File: src/rtl/rr_arbiter_8.sv
// Eight-way round-robin arbiter with a registered one-hot grant, ack-based release
// and a timeout that reclaims a grant the consumer never acknowledges.
module rr_arbiter_8 #(
    parameter int unsigned TIMEOUT = 15
) (
    input  logic       clk,
    input  logic       rst_n,
    input  logic [7:0] req_in,
    input  logic       ack_in,
    output logic [7:0] grant_out,
    output logic       grant_valid,
    output logic       timeout_err,
    output logic       state_dbg
);

    typedef enum logic {
        IDLE  = 1'b0,
        GRANT = 1'b1
    } state_t;

    localparam logic [7:0] CNT_LAST = 8'(TIMEOUT - 1);

    state_t     state_q, state_d;
    logic [7:0] grant_q, grant_d;
    logic       valid_q, valid_d;
    logic       err_q, err_d;
    logic [7:0] cnt_q, cnt_d;
    logic [2:0] ptr_q, ptr_d;
    logic [2:0] gidx_q, gidx_d;

    logic       pick_found;
    logic [2:0] pick_idx;
    logic [2:0] cand;

    // Circular search starting one past the last granted index; k = 8 wraps to ptr itself.
    always_comb begin
        pick_found = 1'b0;
        pick_idx   = ptr_q;
        cand       = 3'd0;
        for (int k = 1; k <= 8; k++) begin
            cand = ptr_q + 3'(k);
            if (!pick_found && req_in[cand]) begin
                pick_found = 1'b1;
                pick_idx   = cand;
            end
        end
    end

    always_comb begin
        state_d = state_q;
        grant_d = grant_q;
        valid_d = valid_q;
        err_d   = 1'b0;
        cnt_d   = cnt_q;
        ptr_d   = ptr_q;
        gidx_d  = gidx_q;
        case (state_q)
            IDLE: begin
                if (pick_found) begin
                    state_d = GRANT;
                    gidx_d  = pick_idx;
                    grant_d = 8'd1 << pick_idx;
                    valid_d = 1'b1;
                    cnt_d   = 8'd0;
                end
            end
            GRANT: begin
                // Ack is checked first so it wins over a simultaneous expiry.
                if (ack_in) begin
                    state_d = IDLE;
                    grant_d = 8'd0;
                    valid_d = 1'b0;
                    cnt_d   = 8'd0;
                    ptr_d   = gidx_q;
                end else if (cnt_q == CNT_LAST) begin
                    state_d = IDLE;
                    grant_d = 8'd0;
                    valid_d = 1'b0;
                    cnt_d   = 8'd0;
                    ptr_d   = gidx_q;
                    err_d   = 1'b1;
                end else begin
                    cnt_d = cnt_q + 8'd1;
                end
            end
            default: begin
                state_d = IDLE;
                grant_d = 8'd0;
                valid_d = 1'b0;
                cnt_d   = 8'd0;
            end
        endcase
    end

    always_ff @(posedge clk) begin
        if (!rst_n) begin
            state_q <= IDLE;
            grant_q <= 8'd0;
            valid_q <= 1'b0;
            err_q   <= 1'b0;
            cnt_q   <= 8'd0;
            ptr_q   <= 3'd7;
            gidx_q  <= 3'd0;
        end else begin
            state_q <= state_d;
            grant_q <= grant_d;
            valid_q <= valid_d;
            err_q   <= err_d;
            cnt_q   <= cnt_d;
            ptr_q   <= ptr_d;
            gidx_q  <= gidx_d;
        end
    end

    assign grant_out   = grant_q;
    assign grant_valid = valid_q;
    assign timeout_err = err_q;
    assign state_dbg   = state_q;

endmodule

File: config.mk
export PLATFORM = asap7
export DESIGN_NAME = rr_arbiter_8
export DESIGN_NICKNAME = d
export VERILOG_FILES = /design/src/rtl/rr_arbiter_8.sv
export SDC_FILE = /design/constraint.sdc
export NUM_CORES = 1
export LEC_CHECK = 0
export BUFFER_PORTS_ARGS = -buffer_cell BUFx2_ASAP7_75t_R
export CAP_MARGIN = 20
export CORE_ASPECT_RATIO = 0.6
export CORE_UTILIZATION = 64
export CORNER = BC
export CTS_CLUSTER_DIAMETER = 5
export CTS_CLUSTER_SIZE = 24
export DETAILED_ROUTE_END_ITERATION = 8
export GPL_ROUTABILITY_DRIVEN = 1
export PLACE_DENSITY = 0.84
export RECOVER_POWER = 50
export SETUP_SLACK_MARGIN = 30.0
export SLEW_MARGIN = 30
export SYNTH_ARGS = -nofsm -noshare
export SYNTH_HDL_FRONTEND = slang
export SYNTH_SLANG_ARGS = --single-unit
File: constraint.sdc
# times in ps, capacitances in fF
create_clock -name clk -period 530 [get_ports clk]
set_clock_uncertainty 20 [all_clocks]
set_input_delay 79.5 -clock clk [delete_from_list [all_inputs] [get_ports clk]]
set_output_delay 79.5 -clock clk [all_outputs]
set_load 5 [all_outputs]
==> impl_metrics.csv, run 1 <==
group,metric,value,unit
timing,fmax,2.427,GHz
drt,wire_per_inst,1.832,um
clocking,cts_max_level,1,
power,p_leak,18.60,nW
setup_path,cp_slowest_cell,"DFFHQNx1",
drt,first_pass_iters,4,
clocking,numCtsBuffers,3,
setup_path,endpoint_kind,"flop",
setup_path,r2r_slack,118,ps
power,clockPowerShare,0.180,
power,intPower,0.1491,mW
power,ir_drop,0.002548,V
timing,period_share,0.7775,
clocking,clkTransAtPathRegs,31,ps
floorplanning,fp.dieH,7.057,um
yosys,syn_inst,229,
power,combPwrFrac,0.460,
timing,worst_pin_slew,87.67,ps
place,dp_hpwl,405.6,um
finish,syn_to_final_growth,6.949,%
clocking,ctsHoldBuffers,0,
drt,drtAntennaViolNets,0,
setup_path,cp_top_family,"simple AND/OR/NAND/NOR gates",
floorplanning,die_area,73.59,um^2
floorplanning,fp.dieW,10.43,um
timing,grt_setup_unrepaired,"false",
clocking,cts_setup_buffers,0,
yosys,ys_warn_count,1,
setup_path,arrival,417,ps
floorplanning,rows,18,
timing,maxSlewHeadroom,0.7260,
setup_path,required,535,ps
yosys,syn_area_per_cell,0.1191,um^2
setup_path,cp-start-kind,"flop",
clocking,clk_latency,37,ps
timing,finalSetupViolations,0,
finish,fin_nets,256,
drt,viasPerCell,7.711,
power,p_switching,0.08466,mW
setup_path,critPathBufInv,2,
global_routing,overflow,0,
min_path,min_path_type,"reg2reg",
finish,drive_above_1_share,0.3361,
timing,hold_violations,0,
yosys,seq_area_frac_synth,0.2672,
setup_path,r2r-start,"ptr_q[0]",
global_routing,grt_pass1_wl,824,um
clocking,clkSinkCount,25,
drt,num_vias,2159,
yosys,ys_types,35,
place,port_buffers,21,
power,powerDensity,8015,nW/um^2
min_path,hold_depth,1,
run,max_cap_violations,0,
setup_path,crit_chain,"INVx1 -> OA211x2 -> OR3x1 -> AND4x1 -> AND3x1 -> AO21x1 -> AND3x1 -> INVx1 -> OAI22x1",
timing,fin_setup_tns,0,ps
global_routing,grt_usage,0.08471,
timing,hold_slack,17.13,ps
power,power.share.sequential,0.360,
yosys,syn_area,27.28,um^2
clocking,cts_tree,"built",
clocking,root_buffer,"BUFx2",
power,p_sw_frac,0.3621,
global_routing,grt_max_degree,40,
setup_path,cp_max_fo,15,
clocking,cts_buffer_depth,2,
clocking,cts_resized,0,
floorplanning,initial_core_util,0.6706,
setup_path,slowest_delay,71,ps
global_routing,grt_pass1_vias,1793,
floorplanning,core,40.68,um^2
timing,period_minus_slack,412.1,ps
status,status,"completed",
yosys,synth_seq_cells,25,
drt,drt-initial-drc-count,54,
timing,drv_slew,0,
place,place.gp.congestion,0.6097,
finish,num_antenna_cells,0,
finish,n_fill_cell,228,
yosys,syn_nets,240,
setup_path,worstSetupPathType,"reg2reg",
min_path,worstHoldStart,"grant_out[3]",
drt,routed_wl,513,um
setup_path,reg2regPathDepth,9,
floorplanning,io_pins,22,
setup_path,reg2reg_to,"grant_out[2]",
min_path,holdPathEnd,"grant_out[3]",
finish,finalCoreUtilization,0.7172,
drt,drc_errors,0,
[sequential cells by signal, summed over array words and instances (netlist names)]
register / cells
cnt_q: 8
grant_out: 8
gidx_q: 3
ptr_q: 3
grant_valid: 1
state_dbg: 1
timeout_err: 1
[per-layer routing]
layer  up-vias  wire length (um)  track usage
M4          21                79      0.02717
M5           0                12      0.01538
M2        1109               214       0.2316
M1         843                 -            -
M6           0                 0            0
M3         186               207       0.1401
M7           -                 0            0
[power groups by stage]
stage	Sequential, mW	Clock [mW]	Combinational, mW
2_1_floorplan	0.0855	0	0.0978
3_3_place_gp	0.0870	0	0.106
5_1_grt	0.0846	0.0437	0.111
6_report	0.0842	0.0420	0.108
3_5_place_dp	0.0870	0	0.106
4_1_cts	0.0842	0.0424	0.107
[placed cells by master, fill, tap and decap left out]
cell and n:
AND3x1 8, OAI22x1 4, AND5x1 3, BUFx12 1
BUFx2 24, OA21x2 4, OA211x2 23, AOI21x1 2
AO32x1 5, OA33x2 1, INVx1 29, NAND3x1 1
XNOR2x2 7, XNOR2x1 2, OAI21x1 3, XOR2x2 3
NOR2x1 10, AO22x2 1, AND3x2 2, AO22x1 1
AND4x1 7, BUFx3 1, OR2x2 2, OR3x1 20
DFFHQNx1 25, NAND2x1 26, AND2x2 11, AO21x1 8
AO211x2 1, AO221x1 3, OR4x1 5, AO31x2 1
[Yosys cell counts, drive strengths merged]
library cell,count,share of area
AO22,2,0.010
AND5,3,0.013
AO32,5,0.021
XOR2,3,0.018
XNOR2,9,0.054
AND4,7,0.026
OR2,2,0.0064
OA21,4,0.015
OAI21,3,0.013
AO211,1,0.0086
DFFHQN,25,0.27
OA33,1,0.0053
NOR2,10,0.032
AOI21,2,0.0086
AO221,3,0.016
BUF,11,0.044
OA211,23,0.098
AO21,8,0.026
AND3,10,0.033
OR3,20,0.065
OAI22,4,0.021
INV,29,0.047
AO31,1,0.0086
OR4,5,0.019
NAND3,1,0.0059
AND2,11,0.035
NAND2,26,0.083
[worst reg2reg max path: stages, from the launching register on]
cell	delay, ps
DFFHQNx1	71
INVx1	56
OA211x2	29
OR3x1	23
AND4x1	43
AND3x1	26
AO21x1	34
AND3x1	48
INVx1	33
OAI22x1	16
[area by class of cell]
class	count	area, um^2	share of cell area
well taps	36	1.050	0.03598
clock buffers	4	0.4520	0.01549
flip-flops and latches	25	7.290	0.2499
multi-input cells	164	17.50	0.5997
inverters	29	1.268	0.04348
repair buffers	22	1.618	0.05547
[cells by family (layout without fill, tap and decap cells)]
group | count (synthesis) | in the layout | synth area share
xor gates and xnor gates | 12 | 12 | 0.07162
AOI/OAI and AO/OA | 57 | 57 | 0.2517
buffers and inverters | 40 | 55 | 0.09086
and+or+nand+nor | 95 | 95 | 0.3185
DFF | 25 | 25 | 0.2672
[through the flow]
stage / std cells / total power, mW / setup slack (ps) / cell area (um^2)
CTS: 280 / 0.2331 / 143.7 / 29.20
finish: 280 / 0.2338 / 117.9 / 29.17
global route: 280 / 0.2392 / 105.1 / 29.17
floorplan: 229 / 0.1833 / 200.4 / 27.28
global placement: 276 / 0.1930 / 159.4 / 28.75
detailed placement: 276 / 0.1932 / 152.8 / 28.75
[how the worst max path moves through the flow]
stage | startpoint | endpoint | slack, ps | cells after the start
floorplan | req_in[4] | cnt_q[5] | 200 | 10
global placement | ptr_q[0] | grant_out[1] | 159 | 9
detailed placement | ptr_q[0] | grant_out[2] | 153 | 9
CTS | ptr_q[0] | grant_out[2] | 144 | 9
global route | ptr_q[0] | grant_out[2] | 105 | 9
finish | ptr_q[0] | grant_out[2] | 118 | 9
Power figures use the tool's default switching activity.
==> run 2: changes to the inputs <==
Settings changed: ABC_AREA set to 1, CORE_UTILIZATION 64 to 60, PLACE_DENSITY 0.84 to 0.79.
Clock period 530 ps to 390 ps, I/O delays scaled along.
==> run 2 against run 1 <==
Net effect: total power increased by 41%; utilization fell by 4.4 points; global-route usage shrank 0.30 points; synthesized cell count rose by 23%; worst setup slack lost 89 ps; fmax grew 14%; area after synthesis rose by 17%; clock-buffer cell count shrank 1; die area increased by 19%; critical path type unchanged; critical endpoint is now gidx_q[2].
==> impl_metrics.csv, run 2 <==
group,metric,value,unit
global_routing,grt_usage,0.08170,
yosys,syn_inst,281,
clocking,cts_max_level,1,
finish,syn_to_final_growth,6.596,%
drt,routed_wl,564,um
yosys,yosysTopAreaCellShare,0.2275,
clocking,ctsHoldBuffers,0,
power,p_leak,21.29,nW
setup_path,arrival,369,ps
finish,mostFrequentLayoutCell,"INVx1",
place,pre_cts_ws,41.52,ps
drt,num_vias,2243,
timing,finalSetupViolations,0,
min_path,min_path_type,"in2reg",
setup_path,endpoint_kind,"flop",
timing,grt_setup_unrepaired,"false",
timing,fin_setup_tns,0,ps
global_routing,grt_max_degree,17,
place,place.gp.congestion,0.5871,
clocking,cts_setup_buffers,0,
clocking,root_buffer,"BUFx2",
timing,fin_ws,28.87,ps
power,design_power_total,0.3300,mW
floorplanning,fp.dieH,7.660,um
clocking,clk_latency,40,ps
drt,drtAntennaViolNets,0,
finish,final_cell_mix,"44 x INVx1, 36 x NAND2x1, 30 x OAI21x1, 27 x AOI21x1, 25 x BUFx2",
yosys,syn_nets,292,
finish,n_fill_cell,307,
floorplanning,core,50.74,um^2
status,status,"completed",
global_routing,grt_pass1_wl,942,um
timing,hold_violations,0,
drt,drc_errors,0,
timing,period_minus_slack,361.1,ps
timing,hold_slack,18.23,ps
setup_path,reg2regPathDepth,14,
yosys,syn_area_per_cell,0.1140,um^2
finish,stdcell_area,34.16,um^2
yosys,yosysMostFrequentCell,"INVx1",
place,placedInstanceArea,33.94,um^2
setup_path,cp_max_fo,13,
finish,num_antenna_cells,0,
finish,drive_above_1_share,0.2824,
yosys,syn_area,32.05,um^2
yosys,synthTopCellsByArea,"DFFHQNx1 23%, OAI21x1 11%, AOI21x1 9.8%, NAND2x1 9.6%, INVx1 6.0%",
power,ir_drop,0.003282,V
clocking,numCtsBuffers,3,
drt,wire_per_inst,1.654,um
yosys,synthArstFlopShare,0,
yosys,ys_warn_count,1,
setup_path,required,398,ps
global_routing,overflow,0,
yosys,synth_commonest_cells,"44 x INVx1, 35 x NAND2x1, 30 x OAI21x1",
timing,drv_slew,0,
clocking,clkTransAtPathRegs,34,ps
clocking,cts_tree,"built",
clocking,clkSinkCount,25,
timing,worst_pin_slew,69.37,ps
yosys,synth_top_area_cell,"DFFHQNx1",
setup_path,worstSetupPathType,"reg2reg",
power,powerDensity,9659,nW/um^2
floorplanning,initial_core_util,0.6316,
drt,drt-initial-drc-count,20,
global_routing,grt_pass1_vias,2027,
yosys,ys.flop_type,"DFFHQNx1",
clocking,cts_buffer_depth,2,
drt,first_pass_iters,4,
floorplanning,die_area,87.58,um^2
yosys,seq_area_frac_synth,0.2275,
drt,viasPerCell,6.578,
floorplanning,rows,20,
place,placed_cells,337,
floorplanning,fp.dieW,11.43,um
min_path,hold_depth,3,
finish,finalCoreUtilization,0.6733,
timing,period_share,0.9260,
timing,maxSlewHeadroom,0.7832,
run,max_cap_violations,0,
finish,layout.cells.non_filler,341,
yosys,ys_types,26,
setup_path,r2r_slack,29,ps
place,port_buffers,21,
finish,fin_nets,313,
place,dp_hpwl,480.4,um
setup_path,cp-start-kind,"flop",
clocking,cts_resized,0,
timing,fmax,2.769,GHz
floorplanning,io_pins,22,
yosys,synth_seq_cells,25,
-- run 2: cell families (layout without fill, tap and decap cells) --
kind of cell / count (synthesis) / count (layout) / share of synthesized area
and+or+nand+nor: 102 / 102 / 0.3135
AOI/OAI and AO/OA: 84 / 84 / 0.2916
buffers and inverters: 58 / 78 / 0.1069
DFF: 25 / 25 / 0.2275
xor gates and xnor gates: 12 / 12 / 0.06051
-- run 2: power breakdown --
| part | leakage [nW] | switching [mW] | internal [mW] |
|---|---|---|---|
| sequential | 4.02 | 0.00709 | 0.107 |
| clock | 0.228 | 0.0334 | 0.0133 |
| combinational | 17.0 | 0.110 | 0.0596 |
| total | 21.3 | 0.150 | 0.180 |
-- run 2: area by class of cell --
class / count / area, um^2 / share of cell area
multi-input cells: 198 / 21.27 / 0.6227
flip-flops and latches: 25 / 7.305 / 0.2138
inverters: 49 / 2.216 / 0.06487
repair buffers: 25 / 1.866 / 0.05463
well taps: 40 / 1.166 / 0.03414
clock buffers: 3 / 0.2187 / 0.006402
clock inverters: 1 / 0.1166 / 0.003414
-- run 2: critical path, cell delays in order (launching register included) --
cell and delay [ps]:
DFFHQNx1 58, BUFx2 34, XOR2x2 37, NAND2x1 11, AOI21x1 18, NOR2x2 15, NAND2x2 18, NOR2x2 16
NAND2x1 15, NOR2x2 13, NAND2x2 12, AND2x2 31, INVx1 16, AO21x1 20, AOI21x1 9
-- run 2: routing by layer --
layer,up-vias,GRT usage,wire length (um)
M5,0,0.007375,7
M1,945,-,-
M7,-,0,0
M3,128,0.1302,216
M2,1157,0.2309,273
M6,0,0,0
M4,13,0.03052,66
-- run 2: worst paths after layout --
kind | to | from
max reg2reg | gidx_q[2] | ptr_q[0]
max | gidx_q[2] | ptr_q[0]
min | timeout_err | ack_in
min reg2reg | grant_out[3] | grant_out[3]
==> run 3: changes to the inputs <==
Settings changed: RECOVER_POWER 50 to unset.
==> run 3 against run 2 <==
Net effect: fmax increased by 3.9%; via count decreased by 0.76%; wire length decreased by 0.35%.
==> impl_metrics.csv, run 3 (synthesis results as in run 2) <==
group,metric,value,unit
floorplanning,die_area,87.58,um^2
global_routing,grt_max_degree,17,
timing,worst_pin_slew,70.56,ps
finish,num_antenna_cells,0,
place,dp_hpwl,480.4,um
min_path,min_path_type,"in2reg",
floorplanning,fp.dieW,11.43,um
floorplanning,core,50.74,um^2
clocking,cts_tree,"built",
clocking,cts_buffer_depth,2,
clocking,numCtsBuffers,3,
status,status,"completed",
power,powerDensity,9635,nW/um^2
place,place.gp.congestion,0.5871,
floorplanning,rows,20,
setup_path,cp-start-kind,"flop",
floorplanning,initial_core_util,0.6316,
clocking,cts_setup_buffers,0,
timing,period_share,0.8916,
finish,syn_to_final_growth,7.006,%
global_routing,grt_usage,0.08170,
power,p_leak,21.48,nW
global_routing,grt_pass1_vias,2027,
finish,n_fill_cell,306,
finish,final_cell_mix,"44 x INVx1, 35 x NAND2x1, 30 x OAI21x1, 27 x AOI21x1",
drt,routed_wl,562,um
finish,drive_above_1_share,0.2857,
setup_path,cp_max_fo,13,
finish,layout.cells.non_filler,341,
drt,drtAntennaViolNets,0,
timing,maxSlewHeadroom,0.7795,
drt,viasPerCell,6.528,
timing,period_minus_slack,347.7,ps
finish,fin_nets,313,
clocking,cts_resized,0,
clocking,clkTransAtPathRegs,34,ps
drt,wire_per_inst,1.648,um
timing,drv_slew,0,
global_routing,grt_pass1_wl,942,um
place,port_buffers,21,
timing,fmax,2.876,GHz
power,ir_drop,0.003227,V
setup_path,worstSetupPathType,"reg2reg",
floorplanning,io_pins,22,
global_routing,overflow,0,
timing,finalSetupViolations,0,
drt,num_vias,2226,
timing,grt_setup_unrepaired,"false",
floorplanning,fp.dieH,7.660,um
setup_path,required,398,ps
drt,drt-initial-drc-count,25,
clocking,clkSinkCount,25,
clocking,clk_latency,39,ps
clocking,ctsHoldBuffers,0,
setup_path,endpoint_kind,"flop",
finish,mostFrequentLayoutCell,"INVx1",
clocking,cts_max_level,1,
clocking,root_buffer,"BUFx2",
place,placed_cells,337,
run,max_cap_violations,0,
timing,fin_setup_tns,0,ps
setup_path,arrival,356,ps
timing,hold_violations,0,
drt,drc_errors,0,
drt,first_pass_iters,4,
-- run 3: changes by cell type in the layout (fill, tap and decap cells not counted) --
cell     before  now
NAND2x1      36   35
NAND2x2       4    5
BUFx2        25   24
BUFx6f        0    1
-- run 3: metal layers --
layer | wire [um] | part of all wire | track usage
M3 | 214 | 0.38 | 0.1302
M7 | 0 | 0 | 0
M2 | 275 | 0.49 | 0.2309
M4 | 64 | 0.11 | 0.03052
M6 | 0 | 0 | 0
M5 | 7 | 0.012 | 0.007375
-- run 3: critical path, cell delays in order, from the launching register on --
cell      delay, ps
DFFHQNx1         59
BUFx6f           25
NAND2x1          12
XOR2x2           31
INVx1             9
AOI21x1          15
NOR2x2           15
NAND2x2          17
NOR2x2           13
NAND2x1          15
NOR2x2           13
NAND2x2          12
AND2x2           31
INVx1            16
AO21x1           20
AOI21x1           9
-- run 3: worst paths after layout --
path                startpoint  depth (start not counted)  slack [ps]           end
setup reg to reg      ptr_q[0]                         15          42     gidx_q[2]
hold / removal          ack_in                          3          18   timeout_err
setup / recovery      ptr_q[0]                         15          42     gidx_q[2]
hold reg to reg   grant_out[3]                          2          25  grant_out[3]
-- run 3: stage by stage --
step / hold WS, ps / cell area [um^2] / util / setup slack, ps / power (mW)
floorplan: 22.73 / 32.05 / - / 89.61 / 0.2714
global placement: 23.98 / 33.94 / 0.6690 / 46.74 / 0.2870
detailed placement: 23.84 / 33.94 / 0.6690 / 41.52 / 0.2875
CTS: 17.02 / 34.28 / 0.6756 / 40.37 / 0.3314
global route: 16.91 / 34.29 / 0.6759 / 30.37 / 0.3414
finish: 18.27 / 34.29 / 0.6759 / 42.29 / 0.3304
-- run 3: cell type report --
cell class / count / area, um^2 / area share
multi-input combinational: 198 / 21.33 / 0.6220
sequential: 25 / 7.305 / 0.2130
timing repair buffer: 25 / 1.939 / 0.05655
tap: 40 / 1.166 / 0.03401
clock buffer: 3 / 0.2187 / 0.006378
inverter: 49 / 2.216 / 0.06463
clock inverter: 1 / 0.1166 / 0.003401
-- run 3: report_power, final --
group          internal [mW]  switching, mW
registers              0.107        0.00728
clock network         0.0133         0.0333
logic                 0.0601          0.110
total                  0.180          0.150
